<file path="src/rtl/uart_pkg.sv">
// Shared UART definitions: FSM state encoding, frame constants and the
// line-level helper used by the transmit path.
package uart_pkg;

  typedef enum logic [1:0] {
    ST_IDLE  = 2'd0,
    ST_START = 2'd1,
    ST_DATA  = 2'd2,
    ST_STOP  = 2'd3
  } uart_state_e;

  localparam int   CLKS_PER_BIT_DEFAULT = 10416;
  localparam int   FRAME_BITS           = 10;
  localparam logic LINE_IDLE            = 1'b1;
  localparam logic LINE_START           = 1'b0;
  localparam logic LINE_STOP            = 1'b1;

  // Serial line level for a given state; data_bit is only used in ST_DATA.
  function automatic logic line_level(input uart_state_e st, input logic data_bit);
    logic lvl;
    case (st)
      ST_IDLE:  lvl = LINE_IDLE;
      ST_START: lvl = LINE_START;
      ST_DATA:  lvl = data_bit;
      ST_STOP:  lvl = LINE_STOP;
      default:  lvl = LINE_IDLE;
    endcase
    return lvl;
  endfunction

endpackage

</file>
<file path="src/rtl/uart_tx_top_baud.sv">
// Full-bit-period baud counter for the transmitter: counts 0..CLKS_PER_BIT-1
// while enabled, is held at zero otherwise, and flags the last cycle of a bit.
module tx_baud_counter
  import uart_pkg::*;
#(
  parameter int CLKS_PER_BIT = CLKS_PER_BIT_DEFAULT
) (
  input  logic clk,
  input  logic tx_rst,
  input  logic enable,
  output logic bit_tick
);

  localparam int CNT_W = (CLKS_PER_BIT > 1) ? $clog2(CLKS_PER_BIT) : 1;
  localparam logic [CNT_W-1:0] LAST_CNT = CNT_W'(CLKS_PER_BIT - 1);
  localparam logic [CNT_W-1:0] CNT_ONE  = CNT_W'(1'b1);

  logic [CNT_W-1:0] r_count;
  logic [CNT_W-1:0] w_count_next;

  // Next count: wrap on the last cycle of the bit, hold at zero when idle.
  always_comb begin
    w_count_next = '0;
    if (!enable) begin
      w_count_next = '0;
    end else if (r_count == LAST_CNT) begin
      w_count_next = '0;
    end else begin
      w_count_next = r_count + CNT_ONE;
    end
  end

  // Counter register.
  always_ff @(posedge clk) begin
    if (tx_rst) begin
      r_count <= '0;
    end else begin
      r_count <= w_count_next;
    end
  end

  assign bit_tick = (r_count == LAST_CNT);

endmodule

</file>
<file path="src/rtl/uart_tx_top.sv">
// UART transmitter: serialises one byte per accepted start strobe as an 8N1
// frame. All outputs come straight from registers.
module uart_tx_top
  import uart_pkg::*;
#(
  parameter int CLKS_PER_BIT = CLKS_PER_BIT_DEFAULT,
  parameter int DATA_BITS    = 8
) (
  input  logic                 clk,
  input  logic                 tx_rst,
  input  logic                 tx_start,
  input  logic [DATA_BITS-1:0] tx_data,
  output logic                 tx_out,
  output logic                 tx_busy,
  output logic                 tx_done
);

  localparam int IDX_W = (DATA_BITS > 1) ? $clog2(DATA_BITS) : 1;
  localparam logic [IDX_W-1:0] LAST_IDX = IDX_W'(DATA_BITS - 1);
  localparam logic [IDX_W-1:0] IDX_ONE  = IDX_W'(1'b1);

  uart_state_e          r_state;
  uart_state_e          w_state_next;
  logic [DATA_BITS-1:0] r_shift;
  logic [DATA_BITS-1:0] w_shift_next;
  logic [IDX_W-1:0]     r_bit_idx;
  logic [IDX_W-1:0]     w_bit_idx_next;
  logic                 w_done_next;
  logic                 r_tx_out;
  logic                 r_busy;
  logic                 r_done;
  logic                 w_bit_tick;
  logic                 w_baud_en;

  assign w_baud_en = (r_state != ST_IDLE);

  tx_baud_counter #(
    .CLKS_PER_BIT (CLKS_PER_BIT)
  ) u_baud (
    .clk      (clk),
    .tx_rst   (tx_rst),
    .enable   (w_baud_en),
    .bit_tick (w_bit_tick)
  );

  // Next-state, shift register and bit index logic.
  always_comb begin
    w_state_next   = r_state;
    w_shift_next   = r_shift;
    w_bit_idx_next = r_bit_idx;
    w_done_next    = 1'b0;
    case (r_state)
      ST_IDLE: begin
        if (tx_start) begin
          w_state_next   = ST_START;
          w_shift_next   = tx_data;
          w_bit_idx_next = '0;
        end else begin
          w_state_next   = ST_IDLE;
        end
      end
      ST_START: begin
        if (w_bit_tick) begin
          w_state_next = ST_DATA;
        end else begin
          w_state_next = ST_START;
        end
      end
      ST_DATA: begin
        if (w_bit_tick) begin
          if (r_bit_idx == LAST_IDX) begin
            w_state_next = ST_STOP;
          end else begin
            w_state_next   = ST_DATA;
            w_shift_next   = r_shift >> 1'b1;
            w_bit_idx_next = r_bit_idx + IDX_ONE;
          end
        end else begin
          w_state_next = ST_DATA;
        end
      end
      ST_STOP: begin
        if (w_bit_tick) begin
          w_state_next = ST_IDLE;
          w_done_next  = 1'b1;
        end else begin
          w_state_next = ST_STOP;
        end
      end
      default: begin
        w_state_next = ST_IDLE;
      end
    endcase
  end

  // Outputs are derived from the next state so the line changes on the
  // same edge the FSM moves, keeping them registered without extra latency.
  always_ff @(posedge clk) begin
    if (tx_rst) begin
      r_state   <= ST_IDLE;
      r_shift   <= '0;
      r_bit_idx <= '0;
      r_tx_out  <= LINE_IDLE;
      r_busy    <= 1'b0;
      r_done    <= 1'b0;
    end else begin
      r_state   <= w_state_next;
      r_shift   <= w_shift_next;
      r_bit_idx <= w_bit_idx_next;
      r_tx_out  <= line_level(w_state_next, w_shift_next[0]);
      r_busy    <= (w_state_next != ST_IDLE);
      r_done    <= w_done_next;
    end
  end

  assign tx_out  = r_tx_out;
  assign tx_busy = r_busy;
  assign tx_done = r_done;

endmodule

</file>
<file path="config.mk">
export PLATFORM = ihp-sg13g2
export DESIGN_NAME = uart_tx_top
export DESIGN_NICKNAME = d
export VERILOG_FILES = /design/src/rtl/uart_pkg.sv /design/src/rtl/uart_tx_top_baud.sv /design/src/rtl/uart_tx_top.sv
export SDC_FILE = /design/constraint.sdc
export NUM_CORES = 1
export LEC_CHECK = 0
export BUFFER_PORTS_ARGS = -buffer_cell sg13g2_buf_4
export CORE_MARGIN = 22
export CORE_UTILIZATION = 62
export CTS_CLUSTER_DIAMETER = 50
export DETAILED_ROUTE_END_ITERATION = 12
export PLACE_DENSITY_LB_ADDON = 0.08
export SLEW_MARGIN = 30
export SYNTH_ARGS = -nofsm -noshare
export SYNTH_HDL_FRONTEND = slang
export SYNTH_HIERARCHICAL = 1
export SYNTH_SLANG_ARGS = --single-unit
export TNS_END_PERCENT = 30
</file>
<file path="constraint.sdc">
create_clock -name clk -period 3.1 [get_ports clk]
set_input_delay 0.465 -clock clk [delete_from_list [all_inputs] [get_ports clk]]
set_output_delay 0.465 -clock clk [all_outputs]
set_load 0.005 [all_outputs]
</file>
# [Word-level counts from Yosys, hierarchy flattened]
# Index checks and enable logic that the tools add are counted.
[op_classes] addsub=2 eq_ne=11 muxes=16 bitwise_logic=2 reduce_logical=9
[op_table] op="$mux W8" count=3
[op_table] op="$pmux W8 S2" count=1
[op_table] op="$add A14 B1 Y14 const B" count=1
[op_table] op="$eq A14 B14 Y1 const B" count=1
[op_table] op="$mux W3" count=3
[op_table] op="$eq A2 B2 Y1 const B" count=4
[op_table] op="$pmux W2 S4" count=1
[op_table] op="$mux W2" count=3
[op_table] op="$pmux W3 S2" count=1
[op_table] op="$reduce_bool A2 Y1" count=3
[op_table] op="$eq A2 B1 Y1 const B" count=2
[op_table] op="$logic_not A2 Y1" count=2
[op_table] op="$ne A2 B2 Y1 const B" count=2
[op_table] op="$reduce_and A4 Y1" count=1
[op_table] op="$reduce_or A2 Y1" count=2
[op_table] op="$add A3 B1 Y3 const B" count=1
[op_table] op="$eq A3 B3 Y1 const B" count=1
[op_table] op="$mux W1" count=3
[op_table] op="$pmux W1 S3" count=1
[op_table] op="$reduce_or A3 Y1" count=1
[op_table] op="$ne A2 B1 Y1 const B" count=1
[op_table] op="$not A1 Y1" count=2
[word_totals] regBits=30 inputBits=11 out_inout_bits=3 wordCells=48

# [Logic depth before layout (Yosys ltp)]
# Gate-level depths: netlist of run 1.
[logic_depth] word_depth=7 ltp_mapped=8 depth_no_buf=8

# [Modules after synthesis]
# Netlist of run 1, hierarchy kept.
[by_module_without_submodules] mod="uart_tx_top" n_inst=1 cells_each=77 area_per_inst_um2=1335.2 seq_area_each_um2=783.8
[by_module_without_submodules] mod="tx_baud_counter" n_inst=1 cells_each=73 area_per_inst_um2=1310.0 seq_area_each_um2=685.8

# [Worst setup path after synthesis of run 1]
# Ideal clock, no wire load.
[synth_path] kind="reg-to-reg" startpoint="register u_baud.r_count[7]" endpoint="register r_tx_out, in the netlist tx_out" setup_time_ps=129 arrival_ps=1240 required_ps=2971 path_slack_ps=1730 path_stages_with_launch=9 n_path_buf=0 period_less_slack_ps=1370 cell_sequence="dfrbpq_1 nand2_1 nor4_1 and2_1 nand3b_1 nor2_2 nor2_2 a221oi_1 a21oi_1"
[synth_between] elab_chain_cells=6 elab_cells_between_ends=13 classes_between="eq/ne (4); mux (7); reduce/logical (2)"
[synth_lines] element="from (decl)" line_no="uart_tx_top_baud.sv:18" rtl="logic [CNT_W-1:0] r_count;"
[synth_lines] element="from (signal assigned)" line_no="uart_tx_top_baud.sv:38" rtl="r_count <= w_count_next;"
[synth_lines] element="$eq A14 B14 Y1 (*)" line_no="uart_tx_top_baud.sv:42" rtl="assign bit_tick = (r_count == LAST_CNT);"
[synth_lines] element="via w_bit_tick" line_no="uart_tx_top.sv:32" rtl="logic w_bit_tick;"
[synth_lines] element="$mux W2, on equally long branches" line_no="uart_tx_top.sv:83, uart_tx_top.sv:63, uart_tx_top.sv:70"
[synth_lines] element="$pmux W2 S4" line_no="uart_tx_top.sv:52" rtl="case (r_state)"
[synth_lines] element="$eq A2 B2 Y1 or $logic_not A2 Y1 (tied branches)" line_no="uart_pkg.sv:21" rtl="case (st)"
[synth_lines] element="$reduce_or A2 Y1 (no source line)"
[synth_lines] element="$pmux W1 S3 (*)" line_no="uart_pkg.sv:21"
[synth_lines] element="to (signal assigned)" line_no="uart_tx_top.sv:110" rtl="r_tx_out <= line_level(w_state_next, w_shift_next[0]);"
[synth_lines] element="to (decl)" line_no="uart_tx_top.sv:29" rtl="logic r_tx_out;"
# The timed path passes the listed nets; every way through them passes the cells marked *. The select of a mux whose other input is x is not followed.
# A chain may end at the register's enable or synchronous reset.

# [Worst setup path in the final report of run 1]
[layout_path] startpoint="register u_baud.r_count[0]" endpoint="register r_tx_out, in the netlist tx_out"
# Same word-level chain as after synthesis.

==> results of run 1 <==
## path summary, 6_finish.rpt
kind | from | to | depth (start not counted)
min reg2reg | r_shift[1] | r_shift[1] | 2
max | u_baud/r_count[0] | tx_out | 9
max reg2reg | u_baud/r_count[0] | tx_out | 9
min | r_shift[1] | r_shift[1] | 2
## critical path, cell delays in order, from the launching register on
cell and delay [ns]:
dfrbpq_1 0.24, nand4_1 0.29, nor2b_1 0.14, and2_1 0.15
nand3b_1 0.14, nor2_2 0.11, nor2_2 0.06, buf_1 0.14
a221oi_1 0.18, a21oi_1 0.10
## per-layer routing
layer   global-route usage, %  part of all wire (%)  routed length [µm]
Metal3                   7.70                    43                1600
Metal5                      0                     0                   0
Metal4                      0                   1.5                  55
Metal2                   12.3                    56                2090
## power by group through the flow
stage	Sequential, µW	Combinational [µW]	Clock, µW
6_report	537	34.2	141
5_1_grt	536	38.3	162
4_1_cts	536	34.0	145
3_5_place_dp	544	33.7	0
3_3_place_gp	544	32.4	0
2_1_floorplan	543	20.2	0
## flip-flops by register name, summed over array words and instances (netlist names)
register,flops
u_baud/r_count,14
tx_out,1
r_bit_idx,3
tx_done,1
r_shift,8
r_state,2
tx_busy,1
## area by class of cell
type	count	area (µm²)
timing repair buffer	20	240
multi-input combinational	105	1060
clock inverter	2	10.9
clock buffer	9	81.6
inverter	9	49.0
fill	182	1040
sequential	30	1470
tie	30	218
## kinds of logic after synthesis
kind of cell	count (synthesis)	synth area share, %
compound gates	23	8.84
xor+xnor	14	7.68
buf+inv	13	3.91
flops	30	55.6
other cells	2	0.549
simple gates	68	23.5
## through the flow
stage	hold slack [ns]	util, %	area [µm²]	total power (µW)	std cells
finish	0.307	75.1	3130	712	205
global route	0.319	75.1	3130	736	205
CTS	0.307	75.1	3130	716	205
detailed placement	0.292	72.9	3030	578	194
global placement	0.289	72.9	3030	576	194
floorplan	0.272	-	2850	563	178
## placed cells by master (no fill, tap or decap), types with 6 or more instances in the layout
master     n
nor2_1    24
inv_1     11
buf_4     13
a21oi_1   12
buf_1      7
xnor2_1   12
buf_2      9
tiehi     30
a22oi_1    6
nand2_1   10
nor3_1     6
dfrbpq_1  30
==> flow_summary.yaml, run 1 <==
die:
  tap_cells: 0
  std_cell_rows: 17
  die_h_um: 109
  pin_count: 14
  design.core.area_um2: 4160
  die-area_um2: 12000
  dieWidth_um: 109
  initial_core_util_pct: 63.5
sta:
  maxSlewViolCount: 0
  drv_fanout: 0
  finalSetupViolCount: 0
  finClkSkew_ns: 0.00711
  clock.fmax_mhz: 601
  worst_slew_pin_slew_ns: 0.299
  period_needed_ns: 1.67
  final_hold_viol_count: 0
  timing.final.crit_share_pct: 53.7
  relSlewSlack_pct: 88.1
  rsz0062_at_grt: "no"
  postLayoutSetupSlackWorst_ns: 1.43
  tns_ns: 0
drt:
  wl_per_cell_um: 18.2
  vias: 1090
  ant_nets: 0
  drt_iter0_markers: 37
  wl_mm: 3.74
  viasPerCell: 5.32
  firstDrtPassIters: 4
  drc: 0
place:
  place_ws_ns: 1.46
  dp_hpwl_mm: 2.90
  port_buffers: 13
  gp_congestion: 0.496
setup_path:
  crit_path_start_kind: "flop"
  path_max_fanout: 7
  r2r_slack_ns: 1.43
  timing_worst_setup_path_type: "flop to flop"
  cp.arrival_ns: 1.77
  worstPathRequired_ns: 3.20
  cp-end-kind: "flop"
cells_and_area:
  drive_gt1_share_pct: 14.1
  n_antenna_cell: 0
  syn_to_final_growth_pct: 18.2
  fin_nets: 216
synthesis:
  synthTopCellsByCount: "dfrbpq_1, nor2_1, a21oi_1, xnor2_1, nand2_1"
  ys_warn_count: 4
  yosys.area.top_type: "dfrbpq_1"
  ys_seq_area_share_pct: 55.6
  ys_ff_latch: 30
  synth_top_area_share_pct: 55.6
  yosysUniqueCellTypes: 28
  ys_top_cells_by_area: "dfrbpq_1, nor2_1, xnor2_1, a21oi_1, nand2_1"
  avgSynthCellArea_um2: 17.6
  synth_most_common_cell: "dfrbpq_1"
  syn_inst: 150
  synth_area_um2: 2650
  synthFlopType: "dfrbpq_1"
outcome:
  status: "complete, no violations"
clock_network:
  htreeDepth: 3
  cts_sinks: 30
  cts_buffer_depth: 2
  clock_latency_ns: 0.23
  holdBufCountCts: 0
  cts_setup_buffers: 0
  cts_tree: "built"
  cts_root_buf: "buf_2"
  cts_made_buffers: 9
  cts_resized: 0
  clk_pin_slew_ns: 0.05
global_routing:
  grt_pass1_wl_mm: 6.26
  overflow: 0
  grt_use_total_pct: 4.86
  grt_pass1_vias: 1115
  grt_start_max_net_pins: 9
  antenna_found_initial: 0
pwr:
  p_sw_share_pct: 14.7
  power_density_nw_per_um2: 228
  switching_power_uw: 105
  p_seq_share_pct: 75.4
  internal_power_uw: 607
  p_clk_share_pct: 19.8
  combPwrFrac_pct: 4.8
  p_leak_uw: 0.0784
  ir_worst_vdd_v: 0.00289
job:
  cap_violations: 0
worst_hold_path:
  worstHoldPathType: "flop to flop"
Power figures use the tool's default switching activity.
==> run 2, diff against run 1 <==
--- a/config.mk
+++ b/config.mk
@@ -7,7 +7,7 @@
 export LEC_CHECK = 0
 export BUFFER_PORTS_ARGS = -buffer_cell sg13g2_buf_4
 export CORE_MARGIN = 22
-export CORE_UTILIZATION = 62
+export CORE_UTILIZATION = 58
 export CTS_CLUSTER_DIAMETER = 50
 export DETAILED_ROUTE_END_ITERATION = 12
 export PLACE_DENSITY_LB_ADDON = 0.08
==> constraint.sdc (replaced) <==
create_clock -name clk -period 1.7 [get_ports clk]
set_input_delay 0.255 -clock clk [delete_from_list [all_inputs] [get_ports clk]]
set_output_delay 0.255 -clock clk [all_outputs]
set_load 0.005 [all_outputs]
==> run 2 against run 1 <==
Via count increased by 2.8%. Final cell count increased by 0.49%. Sequential share of layout area decreased by 0.11 points. Register-to-register slack got worse by 1.2 ns. Clock power increased by 79%. Flip-flop and latch count unchanged. Wire length increased by 0.91%.
==> flow_summary.yaml, run 2 (synthesis results as in run 1) <==
cells_and_area:
  regArea_um2: 1470
  fin_nets: 217
  fillers: 193
  top_regs: "u_baud/r_count: 14 flops, r_shift: 8 flops, r_bit_idx: 3 flops"
  drive_gt1_share_pct: 14.1
  regMostFlops: "u_baud/r_count"
  syn_to_final_growth_pct: 18.4
  multiInputGateArea_um2: 1060
  largest_reg_flops: 14
  layout_common_cells: "dfrbpq_1, tiehi, nor2_1"
  n_antenna_cell: 0
global_routing:
  antenna_found_initial: 0
  use_metal4_pct: 0
  overflow: 0
  busiest_layer: "Metal2"
  grt_start_max_net_pins: 9
  use_metal3_pct: 7.24
  grt_pass1_wl_mm: 6.20
  grt_use_total_pct: 4.59
  grt_pass1_vias: 1110
  use_metal2_pct: 11.7
sta:
  drv_fanout: 0
  maxSlewViolCount: 0
  timing.final.crit_share_pct: 87.7
  finClkSkew_ns: 0.00439
  tns_ns: 0
  finalSetupViolCount: 0
  final_hold_viol_count: 0
  clock.fmax_mhz: 671
  worst_slew_pin_slew_ns: 0.276
  relSlewSlack_pct: 89.0
  period_needed_ns: 1.49
  rsz0062_at_grt: "no"
setup_path:
  rr_worst_depth: 8
  path_max_fanout: 5
  cp.buffers_inverters: 0
  cp_cell_sequence: "nor4_1 > nor2b_1 > and2_1 > nand3b_1 > nor2_2 > nor2_2 > a221oi_1 > a21oi_1"
  worstReg2RegEnd: "tx_out"
  r2r_slack_ns: 0.21
  worst_path_largest_cell_delay_ns: 0.23
  worstPathRequired_ns: 1.80
  crit_path_start_kind: "flop"
  r2r-start: "u_baud/r_count[8]"
  path_delay_family: "simple AND/OR/NAND/NOR gates"
  crit_top_cell: "nor2_2"
  slowest_stage: "dfrbpq_1"
  cp-end-kind: "flop"
  timing_worst_setup_path_type: "flop to flop"
  cp.arrival_ns: 1.59
worst_hold_path:
  holdPathStages: 2
  worstHoldPathType: "input port to flop"
  worstHoldStart: "tx_rst"
  holdPathEnd: "tx_busy"
place:
  dp_hpwl_mm: 2.97
  port_buffers: 13
  gp_congestion: 0.484
die:
  tap_cells: 0
  design.core.area_um2: 4320
  pin_count: 14
  die-area_um2: 12400
  initial_core_util_pct: 61.3
  dieWidth_um: 112
  std_cell_rows: 17
  die_h_um: 112
drt:
  wl_per_cell_um: 18.3
  ant_nets: 0
  wl_metal4_um: 86
  wl_metal3_mm: 1.58
  drt_iter0_markers: 40
  drc: 0
  viasPerCell: 5.44
  wl_mm: 3.77
  firstDrtPassIters: 4
  vias: 1121
  metal2Wirelength_mm: 2.08
pwr:
  p_total_uw: 1290
  p_leak_uw: 0.0892
  ir_worst_vdd_v: 0.0123
  power_density_nw_per_um2: 413
clock_network:
  cts_root_buf: "buf_2"
  holdBufCountCts: 0
  cts_tree: "built"
  clk_pin_slew_ns: 0.05
  clock_latency_ns: 0.23
  cts_resized: 0
  cts_buffer_depth: 2
  cts_sinks: 30
  htreeDepth: 3
  cts_setup_buffers: 0
  cts_made_buffers: 9
outcome:
  status: "complete, no violations"
job:
  cap_violations: 0
==> run 2: cell count changes in the layout (fill, tap and decap cells not counted) <==
cell   change
buf_1      +1
==> run 2: how the worst max path moves through the flow <==
stage / depth (start not counted) / endpoint / from / slack (ns)
2_1_floorplan: 8 / tx_out / u_baud/r_count[7] / 0.33
3_3_place_gp: 9 / r_shift[7] / u_baud/r_count[1] / 0.30
3_5_place_dp: 8 / tx_out / u_baud/r_count[1] / 0.15
4_1_cts: 8 / tx_out / u_baud/r_count[0] / 0.13
5_1_grt: 8 / tx_out / u_baud/r_count[0] / 0.06
6_report: 8 / tx_out / u_baud/r_count[8] / 0.21
==> run 2: layer usage <==
metal,vias to the layer above,part of all wire [%]
Metal1,609,-
Metal4,2,2.3
Metal2,483,55
Metal5,-,0.64
Metal3,27,42
==> run 2: layout make-up <==
cell class	instances	area share (%)
Clock buffer	9	2.61
Clock inverter	2	0.347
Inverter	9	1.56
Multi-Input combinational cell	105	33.8
Sequential cell	30	46.9
Tie cell	30	6.95
Timing Repair Buffer	21	7.87
==> run 2: power by group <==
group          internal (µW)  switching (µW)
logic                   28.2            33.0
registers                972            6.85
clock network            107             146
total                   1110             186
==> run 2: per-stage QoR <==
stage          hold WS [ns]  cells  cell area [µm²]  worst slack, ns  utilization (%)
2_1_floorplan         0.272    178             2850            0.330                -
3_3_place_gp          0.288    194             3030            0.300             70.3
3_5_place_dp          0.292    194             3030            0.147             70.3
4_1_cts               0.150    205             3130            0.128             72.4
5_1_grt               0.130    206             3130           0.0643             72.6
6_report              0.163    206             3130            0.209             72.6
==> run 3, diff against run 2 <==
--- a/config.mk
+++ b/config.mk
@@ -11,6 +11,7 @@
 export CTS_CLUSTER_DIAMETER = 50
 export DETAILED_ROUTE_END_ITERATION = 12
 export PLACE_DENSITY_LB_ADDON = 0.08
+export REMOVE_ABC_BUFFERS = 1
 export SLEW_MARGIN = 30
 export SYNTH_ARGS = -nofsm -noshare
 export SYNTH_HDL_FRONTEND = slang
==> run 3 against run 2 <==
Via count decreased by 2.9%. Clock skew grew 0.0031 ns. Sequential power about the same. Clock power is 3% higher. Register-to-register slack about the same. Flip-flop and latch count did not move. Count of clock-buffer cells in the layout unchanged. Wire length up 1.5%. Fmax down 0.23%. Critical endpoint unchanged. Largest power group unchanged.
==> flow_summary.yaml, run 3 (synthesis results as in run 1) <==
outcome:
  status: "complete, no violations"
cells_and_area:
  fin_nets: 217
  regMostFlops: "u_baud/r_count"
  syn_to_final_growth_pct: 18.4
  n_antenna_cell: 0
  drive_gt1_share_pct: 14.1
  largest_reg_flops: 14
  layout_common_cells: "dfrbpq_1, tiehi, nor2_1"
  final_core_util_pct: 72.6
  top_regs: "u_baud/r_count: 14 flops, r_shift: 8 flops, r_bit_idx: 3 flops"
sta:
  clock.fmax_mhz: 669
  maxSlewViolCount: 0
  worst_slew_pin_slew_ns: 0.283
  tns_ns: 0
  rsz0062_at_grt: "no"
  final_hold_viol_count: 0
  drv_fanout: 0
  relSlewSlack_pct: 88.7
  period_needed_ns: 1.49
  finalSetupViolCount: 0
  timing.final.crit_share_pct: 87.9
  finClkSkew_ns: 0.00746
drt:
  ant_nets: 0
  wl_per_cell_um: 18.6
  drt_iter0_markers: 35
  wl_metal3_mm: 1.74
  drc: 0
  viasPerCell: 5.29
  vias: 1089
  wl_metal4_um: 49
  wl_mm: 3.83
  firstDrtPassIters: 4
  metal2Wirelength_mm: 2.04
die:
  die-area_um2: 12400
  initial_core_util_pct: 61.3
  std_cell_rows: 17
  tap_cells: 0
  design.core.area_um2: 4320
  pin_count: 14
  die_h_um: 112
  dieWidth_um: 112
setup_path:
  path_max_fanout: 8
  cp-end-kind: "flop"
  cp_cell_sequence: "nand2_1 > nor4_1 > and2_1 > nand3b_1 > nor2_2 > buf_1 > a221oi_1 > a21oi_1"
  worstPathRequired_ns: 1.81
  worst_path_largest_cell_delay_ns: 0.25
  cp.arrival_ns: 1.60
  slowest_stage: "dfrbpq_1"
  timing_worst_setup_path_type: "flop to flop"
  crit_path_start_kind: "flop"
pwr:
  combPwrFrac_pct: 4.7
  p_clk_share_pct: 20.0
  p_seq_share_pct: 75.2
  power_density_nw_per_um2: 415
  p_leak_uw: 0.0856
  ir_worst_vdd_v: 0.00428
  internal_power_uw: 1110
  p_sw_share_pct: 14.9
  switching_power_uw: 194
clock_network:
  cts_setup_buffers: 0
  clock_latency_ns: 0.23
  htreeDepth: 3
  cts_sinks: 30
  cts_tree: "built"
  holdBufCountCts: 0
  clk_pin_slew_ns: 0.05
  cts_root_buf: "buf_2"
  cts_made_buffers: 9
  cts_buffer_depth: 2
  cts_resized: 0
global_routing:
  grt_pass1_vias: 1134
  overflow: 0
  grt_start_max_net_pins: 9
  antenna_found_initial: 0
  grt_pass1_wl_mm: 6.31
  grt_use_total_pct: 4.66
worst_hold_path:
  worstHoldPathType: "input port to flop"
place:
  dp_hpwl_mm: 2.99
  gp_congestion: 0.483
  port_buffers: 13
job:
  cap_violations: 0
## run 3: power by group through the flow
stage | clock network [µW] | registers (µW) | logic [µW]
3_3_place_gp | 0 | 991 | 59.6
6_report | 260 | 979 | 61.7
3_5_place_dp | 0 | 992 | 60.5
5_1_grt | 288 | 978 | 69.0
2_1_floorplan | 0 | 990 | 31.2
4_1_cts | 268 | 978 | 60.7
## run 3: final timing paths
check / start / to / slack, ns / cells after the start
worst max register to register: u_baud/r_count[7] / tx_out / 0.21 / 8
worst min register to register: r_shift[2] / r_shift[2] / 0.30 / 2
worst max-delay path: u_baud/r_count[7] / tx_out / 0.21 / 8
worst min-delay path: tx_rst / r_shift[4] / 0.17 / 2
## run 3: cell type report
cell class | instances | area, µm²
clock buffers | 9 | 81.6
clock inverters | 2 | 10.9
fillers | 208 | 1180
inverters | 9 | 49.0
multi-input cells | 105 | 1060
flip-flops and latches | 30 | 1470
tie cells | 30 | 218
repair buffers | 21 | 247
## run 3: worst max-delay path, delay by kind of cell, from the launching register on
family	cells	cell delay [ns]
AND/OR/NAND/NOR	5	0.72
flip-flops	1	0.25
AO/OA/AOI/OAI	2	0.22
buffers and inverters	1	0.18
## run 3: stage by stage
step                      setup WS [ns]  cell area, µm²  hold slack [ns]  std cells  total power [µW]
final                             0.205            3130            0.171        206              1300
after detailed placement          0.221            3040            0.290        195              1050
after floorplan                0.000227            2790            0.272        174              1020
after global placement            0.321            3040            0.286        195              1050
after global routing             0.0432            3130            0.154        206              1340
after CTS                         0.197            3130            0.166        206              1310
## run 3: layer usage
metal   up-vias  global-route usage [%]  part of all wire [%]
Metal2      470                    11.5                    53
Metal1      608                       -                     -
Metal4        0                   0.117                   1.3
Metal5        -                       0                     0
Metal3       11                    7.50                    46
